File: config.mk
export PLATFORM = ihp-sg13g2
export DESIGN_NAME = latch_bank
export DESIGN_NICKNAME = d
export VERILOG_FILES = /design/src/rtl/latch_bank_pkg.sv /design/src/rtl/latch_bank_word.sv /design/src/rtl/latch_bank.sv
export SDC_FILE = /design/constraint.sdc
export NUM_CORES = 1
export LEC_CHECK = 0
export BUFFER_PORTS_ARGS = -buffer_cell sg13g2_buf_2
export CORE_AREA = 18 18 87 90
export CTS_BUF_LIST = sg13g2_buf_8
export DETAILED_ROUTE_END_ITERATION = 8
export DIE_AREA = 0 0 105 108
export PLACE_DENSITY = 0.91
export SETUP_SLACK_MARGIN = 0.02
export SKIP_CTS_REPAIR_TIMING = 1
export SYNTH_ARGS = -nofsm -noshare
export SYNTH_HDL_FRONTEND = slang
export SYNTH_HIERARCHICAL = 1
export SYNTH_SLANG_ARGS = --single-unit
File: constraint.sdc
create_clock -name clk -period 2.6 [get_ports clk]
set_input_delay 0.78 -clock clk [delete_from_list [all_inputs] [get_ports clk]]
set_output_delay 0.78 -clock clk [all_outputs]
set_load 0.01 [all_outputs]
File: src/rtl/latch_bank_pkg.sv
// Shared types and helpers for the multi-channel storage bank.
package latch_bank_pkg;

    typedef enum logic [1:0] {
        MODE_LATCH  = 2'b00,
        MODE_EDGE   = 2'b01,
        MODE_TOGGLE = 2'b10,
        MODE_SHIFT  = 2'b11
    } mode_t;

    // A single-channel bank still gets a 1-bit select so the port never collapses.
    function automatic int ch_width(input int num_ch);
        return (num_ch <= 1) ? 1 : $clog2(num_ch);
    endfunction

endpackage

File: src/rtl/latch_bank_word.sv
// One WIDTH-bit storage word of the bank: load, toggle or shift, in that priority.
module latch_bank_word #(
    parameter int WIDTH = 4
) (
    input  logic             clk,
    input  logic             rst_n,
    input  logic             load,
    input  logic             toggle,
    input  logic             shift,
    input  logic             shift_in,
    input  logic [WIDTH-1:0] d,
    output logic [WIDTH-1:0] word,
    output logic             msb,
    output logic             will_change
);

    logic [WIDTH-1:0] shifted;
    logic [WIDTH-1:0] next_word;

    generate
        if (WIDTH == 1) begin : g_narrow
            assign shifted = shift_in;
        end else begin : g_wide
            assign shifted = {word[WIDTH-2:0], shift_in};
        end
    endgenerate

    always_comb begin
        next_word = word;
        if (load) begin
            next_word = d;
        end else if (toggle) begin
            next_word = word ^ d;
        end else if (shift) begin
            next_word = shifted;
        end
    end

    always_ff @(posedge clk) begin
        if (!rst_n) begin
            word <= '0;
        end else begin
            word <= next_word;
        end
    end

    // Lets the top flag a content change without keeping a shadow copy of the bank.
    assign will_change = (next_word != word);
    assign msb         = word[WIDTH-1];

endmodule

File: src/rtl/latch_bank.sv
// Multi-channel storage bank with latch, edge-capture, toggle and shift-chain modes.
module latch_bank
    import latch_bank_pkg::*;
#(
    parameter int WIDTH  = 4,
    parameter int NUM_CH = 2,
    parameter int CNT_W  = 8,
    localparam int CH_W  = ch_width(NUM_CH)
) (
    input  logic                    clk,
    input  logic                    rst_n,
    input  logic                    en,
    input  logic [1:0]              mode,
    input  logic [CH_W-1:0]         ch_sel,
    input  logic [WIDTH-1:0]        d,
    input  logic                    ser_in,
    output logic [WIDTH-1:0]        q_sel,
    output logic [NUM_CH*WIDTH-1:0] q_all,
    output logic                    ser_out,
    output logic                    chg,
    output logic [CNT_W-1:0]        wr_cnt
);

    localparam logic [CH_W:0] CH_LIMIT = (CH_W+1)'(NUM_CH);

    mode_t            mode_e;
    logic             en_q;
    logic             ch_valid;
    logic             do_load;
    logic             do_toggle;
    logic             do_shift;
    logic             write_event;
    logic [WIDTH-1:0] stored_sel;
    logic [WIDTH-1:0] words       [NUM_CH];
    logic             msb         [NUM_CH];
    logic             chain_in    [NUM_CH];
    logic [NUM_CH-1:0] will_change;

    assign mode_e   = mode_t'(mode);
    assign ch_valid = ({1'b0, ch_sel} < CH_LIMIT);

    // LATCH and EDGE both load d; they differ only in how en qualifies the write.
    assign do_load   = ch_valid && en &&
                       ((mode_e == MODE_LATCH) || ((mode_e == MODE_EDGE) && !en_q));
    assign do_toggle = ch_valid && en && (mode_e == MODE_TOGGLE);
    assign do_shift  = en && (mode_e == MODE_SHIFT);
    assign write_event = do_load || do_toggle || do_shift;

    genvar k;
    generate
        for (k = 0; k < NUM_CH; k++) begin : g_word
            if (k == 0) begin : g_head
                assign chain_in[k] = ser_in;
            end else begin : g_link
                assign chain_in[k] = msb[k-1];
            end

            latch_bank_word #(
                .WIDTH(WIDTH)
            ) u_word (
                .clk        (clk),
                .rst_n      (rst_n),
                .load       (do_load && (ch_sel == CH_W'(k))),
                .toggle     (do_toggle && (ch_sel == CH_W'(k))),
                .shift      (do_shift),
                .shift_in   (chain_in[k]),
                .d          (d),
                .word       (words[k]),
                .msb        (msb[k]),
                .will_change(will_change[k])
            );

            assign q_all[k*WIDTH +: WIDTH] = words[k];
        end
    endgenerate

    always_comb begin
        stored_sel = '0;
        for (int i = 0; i < NUM_CH; i++) begin
            if (ch_sel == CH_W'(i)) begin
                stored_sel = words[i];
            end
        end
    end

    // Transparent bypass makes LATCH mode behave like a real latch with zero latency.
    assign q_sel = ((mode_e == MODE_LATCH) && en && ch_valid) ? d : stored_sel;

    always_ff @(posedge clk) begin
        if (!rst_n) begin
            en_q    <= 1'b0;
            ser_out <= 1'b0;
            chg     <= 1'b0;
            wr_cnt  <= '0;
        end else begin
            en_q <= en;
            chg  <= |will_change;
            if (do_shift) begin
                ser_out <= msb[NUM_CH-1];
            end
            if (write_event && (wr_cnt != {CNT_W{1'b1}})) begin
                wr_cnt <= wr_cnt + 1'b1;
            end
        end
    end

endmodule

==> summary.md, run 1 <==
| Metric | Value |
|---|---|
| Hold Crit Depth | 2 |
| PD cells | between 200 and 250 nW/µm² |
| DIE AREA | approximately 11000 µm² |
| Max-Cap Viols | 0 |
| Fillers | roughly 250 |
| P&R area growth vs syn | 16.1% |
| Buf/Inv on CP | 2 |
| Largest net degree at the start of global routing | 9 |
| # rows | 18 |
| Remaining Overflow, GRT | 0 |
| Port bufs | 32 |
| Placed cell area | 3240 µm² |
| Synth top area share | 0.321 |
| Nature of the critical path startpoint | primary input |
| Metal3 Wirelength | 2.42 mm |
| Setup-failing EPs final | 0 |
| Post-synth top flop | dfrbpq_1 |
| Cells after DPL | between 200 and 300 |
| Clock Path Buffers | 2 |
| VDD IR max | ~0.0038 V |
| First-pass GRT wire length | 9.22 mm |
| Slew headroom | 0.837 |
| Number of remaining DRC errors | 0 |
| Most common cell on crit path | buf_2 |
| Simple-gate share of the synthesized area | 0.252 |
| Commonest non-fill, non-tap cell in the layout | buf_2 |
| Hpwl dp | ~4.3 mm |
| Largest family of logic cells by synthesized area | simple AND/OR/NAND/NOR gates |
| I/O pin cnt | 33 |
| Post-Synthesis Cells | ~210 |
| Setup CP Type | primary input to output port |
| Type of the worst min-delay path | flip-flop to flip-flop |
| Fmax | 0.432 GHz |
| RSZ-0062 raised after global routing | false |
| Chip height | approximately 110 µm |
| Clk root buf | buf_8 |
| Metal4 wire len | 181 µm |
| Worst path cell trace | buf_2, nand2b_1, nor2_1, mux2_1, buf_2 |
| Final hold viol count | 0 |
| TritonRoute pass-1 iters | 4 |
| Yosys warns | 5 |
| CTS tree | done |
| Core region area | approximately 4700 µm² |
| Slew Limit Fails | 0 |
| Post-synthesis mux area share | 0.0938 |
| Initial Utilization | 0.621 |
| Vias | 1586 |
| Commonest non-fill, non-tap cells in the layout | buf_2, o21ai_1, dfrbpq_1, tiehi, a21oi_1 |
| Vias in the first global route | about 1500 |
| Worst-margin pin slew | about 400 ps |
| Period minus WS final | about 2300 ps |
| Worst hold path endpoint | wr_cnt[3] |
| Setup slack, reg-to-reg | roughly 1100 ps |
| Antenna cells | 0 |
| Share of cells above drive strength 1 | 0.149 |
| CP max stage delay | ~230 ps |
| Finished Layout Cells | roughly 260 |
| Tap cell count | 0 |
| Chip width | about 110 µm |
| WP data arrival | approximately 1500 ps |
| Antenna Violating Nets Remaining | 0 |
| GRT Resource Usage Total | 0.0715 |
| Setup Skew | 3.07 ps |
| Hold Path Origin | wr_cnt[3] |
| Leakage | about 94 nW |
| Antenna violations before repair | 0 |
| Period utilization | 0.891 |
| # clock sinks | 19 |
| CP required | 1820 ps |
| Final Cell Area | roughly 3400 µm² |
| DRT Wirelength | approximately 5.6 mm |
| Skew-Pair Late Insertion Delay | between 100 and 150 ps |
| R2R depth | 8 |
| Origin of the critical flop-to-flop path | en_q |
| Area contributors post-synth | dfrbpq_1, mux2_1, o21ai_1 |
| Post-synthesis sequential area ratio | 0.321 |
| Drt initial violations | 120 |
| Worst-path fanout max | 5 |
| Xor/xnor share of the synthesized area | 0.0500 |
| H-tree depth | 2 |
| Delay-heaviest family, CP | simple AND/OR/NAND/NOR gates |
| Compound-cell area share of the yosys netlist | 0.186 |
| DR WL/cell | ~21 µm |
| WL Metal2 | 3.02 mm |
| Crit-path slowest cell | nor2_1 |
| Post-Synthesis Cell Area | 2900 µm² |
| Mean Syn Cell Area | between 10 and 15 µm² |
| CTS buffer count | 5 |
| Vias per cell | 6.05 |
| Clk slew on worst S/H paths | ~20 ps |
| Status | finished, final reports clean |
| Setup_tns | 0 ps |
| Cell variety after synth | 25 |
| Nets | around 270 |
| GP Congestion | about 0.49 |
| Critical Path Sink Type | output port |
| Max-fanout violation count | 0 |
| Cell taking the most area after synthesis | dfrbpq_1 |
| R2r endpoint | chg |
| Synthesized flop and latch total | 19 |
[metrics by stage]
stage / total power, mW / setup WS (ps) / utilization / hold WS, ps
after floorplan: 0.505 / 559 / - / 317
after global placement: 0.540 / 351 / 0.695 / 314
after detailed placement: 0.544 / 283 / 0.695 / 323
after CTS: 0.768 / 281 / 0.721 / 330
after global routing: 0.796 / 227 / 0.721 / 365
final: 0.764 / 284 / 0.721 / 331
[tightest hold or removal path, stage by stage (launching register included)]
cell      delay (ps)
dfrbpq_1         200
a21oi_1           60
nor3_1            40
[synth_stat cells (5+ instances only)]
| cell | n |
|---|---|
| and2_1 | 8 |
| xnor2_1 | 10 |
| o21ai_1 | 26 |
| nand4_1 | 6 |
| mux2_1 | 15 |
| nor2_1 | 5 |
| nor3_1 | 9 |
| a221oi_1 | 8 |
| nand2_1 | 12 |
| a21oi_1 | 16 |
| and4_1 | 5 |
| nand2b_1 | 9 |
| buf_8 | 5 |
| nand3_1 | 8 |
| dfrbpq_1 | 19 |
| inv_1 | 14 |
[sequential cells by signal, indices dropped and copies added (netlist names)]
register	flops
g_word.u_word/word	8
wr_cnt	8
chg	1
en_q	1
ser_out	1
[cell families (layout without fill, tap and decap cells)]
kind of cell,count (synthesis),after routing
XOR/XNOR,10,10
multiplexers,15,15
AO/OA/AOI/OAI,54,54
buffers and inverters,27,68
other,3,19
flip-flops,19,19
AND/OR/NAND/NOR,77,77
[routing by layer]
layer   GRT usage  up-vias  part of all wire
Metal3      0.111       44              0.43
Metal2      0.182      699              0.54
Metal4          0        3             0.032
Metal5          0        -            0.0011
Metal1          -      840                 -
[layout make-up]
| type | count | area (µm²) | area share |
|---|---|---|---|
| multi-input combinational | 156 | 1690 | 0.502 |
| inverter | 14 | 76.2 | 0.0226 |
| clock inverter | 1 | 5.44 | 0.00162 |
| clock buffer | 5 | 118 | 0.0350 |
| sequential | 19 | 931 | 0.276 |
| tie | 19 | 138 | 0.0409 |
| timing repair buffer | 48 | 410 | 0.122 |
[worst max-delay path by stage]
stage | start | endpoint | slack, ps | cells past startpoint
final | mode[1] | q_sel[0] | 280 | 5
after global routing | mode[1] | q_sel[0] | 230 | 5
after detailed placement | mode[1] | q_sel[0] | 280 | 5
after floorplan | mode[1] | q_sel[0] | 560 | 3
after CTS | mode[1] | q_sel[0] | 280 | 5
after global placement | mode[1] | q_sel[0] | 350 | 5
[where the power goes]
| group | switching (mW) | total (mW) | internal, mW |
|---|---|---|---|
| Sequential | 0.0103 | 0.423 | 0.413 |
| Combinational | 0.0648 | 0.120 | 0.0547 |
| Clock | 0.0781 | 0.221 | 0.143 |
| Total | 0.153 | 0.764 | 0.610 |
Power figures use the tool's default switching activity.
==> inputs of run 2 (changes only) <==
- CORE_AREA: 18 18 87 90 -> 18 18 115 90
- DIE_AREA: 0 0 105 108 -> 0 0 133 108
- PLACE_DENSITY: 0.91 -> 0.68
==> run 2 against run 1 <==
Non-clock buffer count increased by 2. Cell area increased by 0.32%. Fmax increased by 1.0%. Critical endpoint is now q_sel[2]. Clock power increased by 3%. Power increased by 0.78%.
==> summary.md, run 2 (synthesis results as in run 1) <==
| Metric | Value |
|---|---|
| Setup Skew | 2.22 ps (was 3.07 ps) |
| VDD IR max | 0.00389 V (was 0.00385 V) |
| Antenna Violating Nets Remaining | 0 (unchanged) |
| CP max stage delay | 230 ps (about the same) |
| CP Depth | 5 (unchanged) |
| TritonRoute pass-1 iters | 4 (unchanged) |
| Critical Path Sink Type | output port (unchanged) |
| Buf/Inv on CP | 2 (unchanged) |
| Largest registers | g_word.u_word/word: 8 flops, wr_cnt: 8 flops (unchanged) |
| CTS buffer count | 5 (unchanged) |
| Vias in the first global route | 1571 (was 1514) |
| Slew headroom | 0.840 (was 0.837) |
| Core region area | 6560 µm² (was 4670 µm²) |
| Worst path cell trace | buf_2, nand2b_1, nor2_1, mux2_1, buf_2 (unchanged) |
| P&R area growth vs syn | 16.4% (was 16.1%) |
| Origin of the critical flop-to-flop path | en_q (unchanged) |
| Chip height | 108 µm (unchanged) |
| H-tree depth | 2 (unchanged) |
| Antenna violations before repair | 0 (unchanged) |
| # clock sinks | 19 (unchanged) |
| Worst-path fanout max | 5 (unchanged) |
| Port bufs | 32 (unchanged) |
| Hold slack | 325 ps (was 331 ps) |
| Drt initial violations | 89 (was 120) |
| Chip width | 133 µm (was 105 µm) |
| Number of remaining DRC errors | 0 (unchanged) |
| Setup_tns | 0 ps (unchanged) |
| Setup CP Type | primary input to output port (unchanged) |
| Remaining Overflow, GRT | 0 (unchanged) |
| Nets | 276 (was 274) |
| Max-fanout violation count | 0 (unchanged) |
| Largest net degree at the start of global routing | 9 (unchanged) |
| GP Congestion | 0.460 (was 0.492) |
| Vias | 1577 (was 1586) |
| Commonest non-fill, non-tap cells in the layout | buf_2, o21ai_1, dfrbpq_1, tiehi, buf_1 (was buf_2, o21ai_1, dfrbpq_1, tiehi, a21oi_1) |
| RSZ-0062 raised after global routing | false (unchanged) |
| Final Cell Area | 3380 µm² (was 3370 µm²) |
| Delay-heaviest family, CP | simple AND/OR/NAND/NOR gates (unchanged) |
| Leakage | 211 nW (was 94.1 nW) |
| Cells after DPL | 258 (was 256) |
| Finished Layout Cells | 264 (was 262) |
| Status | finished, final reports clean (unchanged) |
| Final hold viol count | 0 (unchanged) |
| Fillers | 401 (was 249) |
| GRT Resource Usage Total | 0.0580 (was 0.0715) |
| Nature of the critical path startpoint | primary input (unchanged) |
| Critical path origin | mode[1] (unchanged) |
| Clk slew on worst S/H paths | 30 ps (was 20 ps) |
| Setup-failing EPs final | 0 (unchanged) |
| Max-Cap Viols | 0 (unchanged) |
| R2r endpoint | chg (unchanged) |
| Type of the worst min-delay path | flip-flop to flip-flop (unchanged) |
| End point of the critical path | q_sel[2] (was q_sel[0]) |
| CP required | 1820 ps (about the same) |
| Fmax | 0.436 GHz (was 0.432 GHz) |
| DR WL/cell | 22.1 µm (was 21.5 µm) |
| DRT Wirelength | 5.83 mm (was 5.62 mm) |
| Tap cell count | 0 (unchanged) |
| Period utilization | 0.882 (was 0.891) |
| Placed cell area | 3260 µm² (was 3240 µm²) |
| Initial Utilization | 0.442 (was 0.621) |
| # rows | 18 (unchanged) |
| Clk root buf | buf_8 (unchanged) |
| Antenna cells | 0 (unchanged) |
| Area of the multi-input gates | 1690 µm² (unchanged) |
| I/O pin cnt | 33 (unchanged) |
| Vias per cell | 5.97 (was 6.05) |
| Slew Limit Fails | 0 (unchanged) |
| Clock Path Buffers | 2 (unchanged) |
| Skew-Pair Late Insertion Delay | 140 ps (about the same) |
| Hpwl dp | 4.64 mm (was 4.35 mm) |
| Layout Utilization | 0.515 (was 0.721) |
| Commonest non-fill, non-tap cell in the layout | buf_2 (unchanged) |
| First-pass GRT wire length | 9.42 mm (was 9.22 mm) |
| Period minus WS final | 2290 ps (was 2320 ps) |
| Hold Path Origin | wr_cnt[3] (unchanged) |
| R2R depth | 10 (was 8) |
| DIE AREA | 14400 µm² (was 11300 µm²) |
| CTS tree | done (unchanged) |
| WP data arrival | 1510 ps (was 1540 ps) |
| Most common cell on crit path | buf_2 (unchanged) |
| Worst-margin pin slew | 401 ps (was 409 ps) |
| Crit-path slowest cell | nor2_1 (unchanged) |
| Share of cells above drive strength 1 | 0.140 (was 0.149) |
| PD cells | 228 nW/µm² (was 227 nW/µm²) |
| Setup slack, reg-to-reg | 1290 ps (was 1130 ps) |
| FF+latch area | 931 µm² (unchanged) |
[run 2: worst min-delay path by stage]
stage	endpoint	slack [ps]	cells after the start
global placement	wr_cnt[3]	320	2
CTS	wr_cnt[3]	330	2
global route	wr_cnt[3]	350	2
finish	wr_cnt[3]	330	2
floorplan	wr_cnt[3]	320	2
detailed placement	wr_cnt[3]	320	2
[run 2: area by class of cell]
type / count / share of cell area
multi-input cells: 156 / 0.500
flip-flops and latches: 19 / 0.276
repair buffers: 50 / 0.125
tie cells: 19 / 0.0408
clock buffers: 5 / 0.0349
inverters: 14 / 0.0226
clock inverters: 1 / 0.00161
[run 2: worst register-to-register path, delay by kind of cell (launching register included)]
kind | cells | stage delay, ps
buffers and inverters | 3 | 300
flip-flops | 1 | 180
AO/OA/AOI/OAI | 4 | 350
AND/OR/NAND/NOR | 3 | 370
[run 2: report_power, final]
group | internal (mW) | switching (mW) | total, mW
clock | 0.143 | 0.0845 | 0.227
sequential | 0.413 | 0.0102 | 0.423
combinational | 0.0547 | 0.0644 | 0.119
total | 0.610 | 0.159 | 0.770
[run 2: metal layers]
metal	vias to the layer above	global-route usage	wire length, µm
Metal5	-	0	7
Metal3	32	0.0961	2660
Metal2	698	0.140	3040
Metal4	2	0.000962	124
Metal1	845	-	-
[run 2: through the flow]
| step | total power [mW] | setup slack, ps |
|---|---|---|
| finish | 0.770 | 307 |
| global route | 0.801 | 252 |
| CTS | 0.773 | 317 |
| detailed placement | 0.544 | 318 |
| global placement | 0.543 | 345 |
| floorplan | 0.505 | 559 |
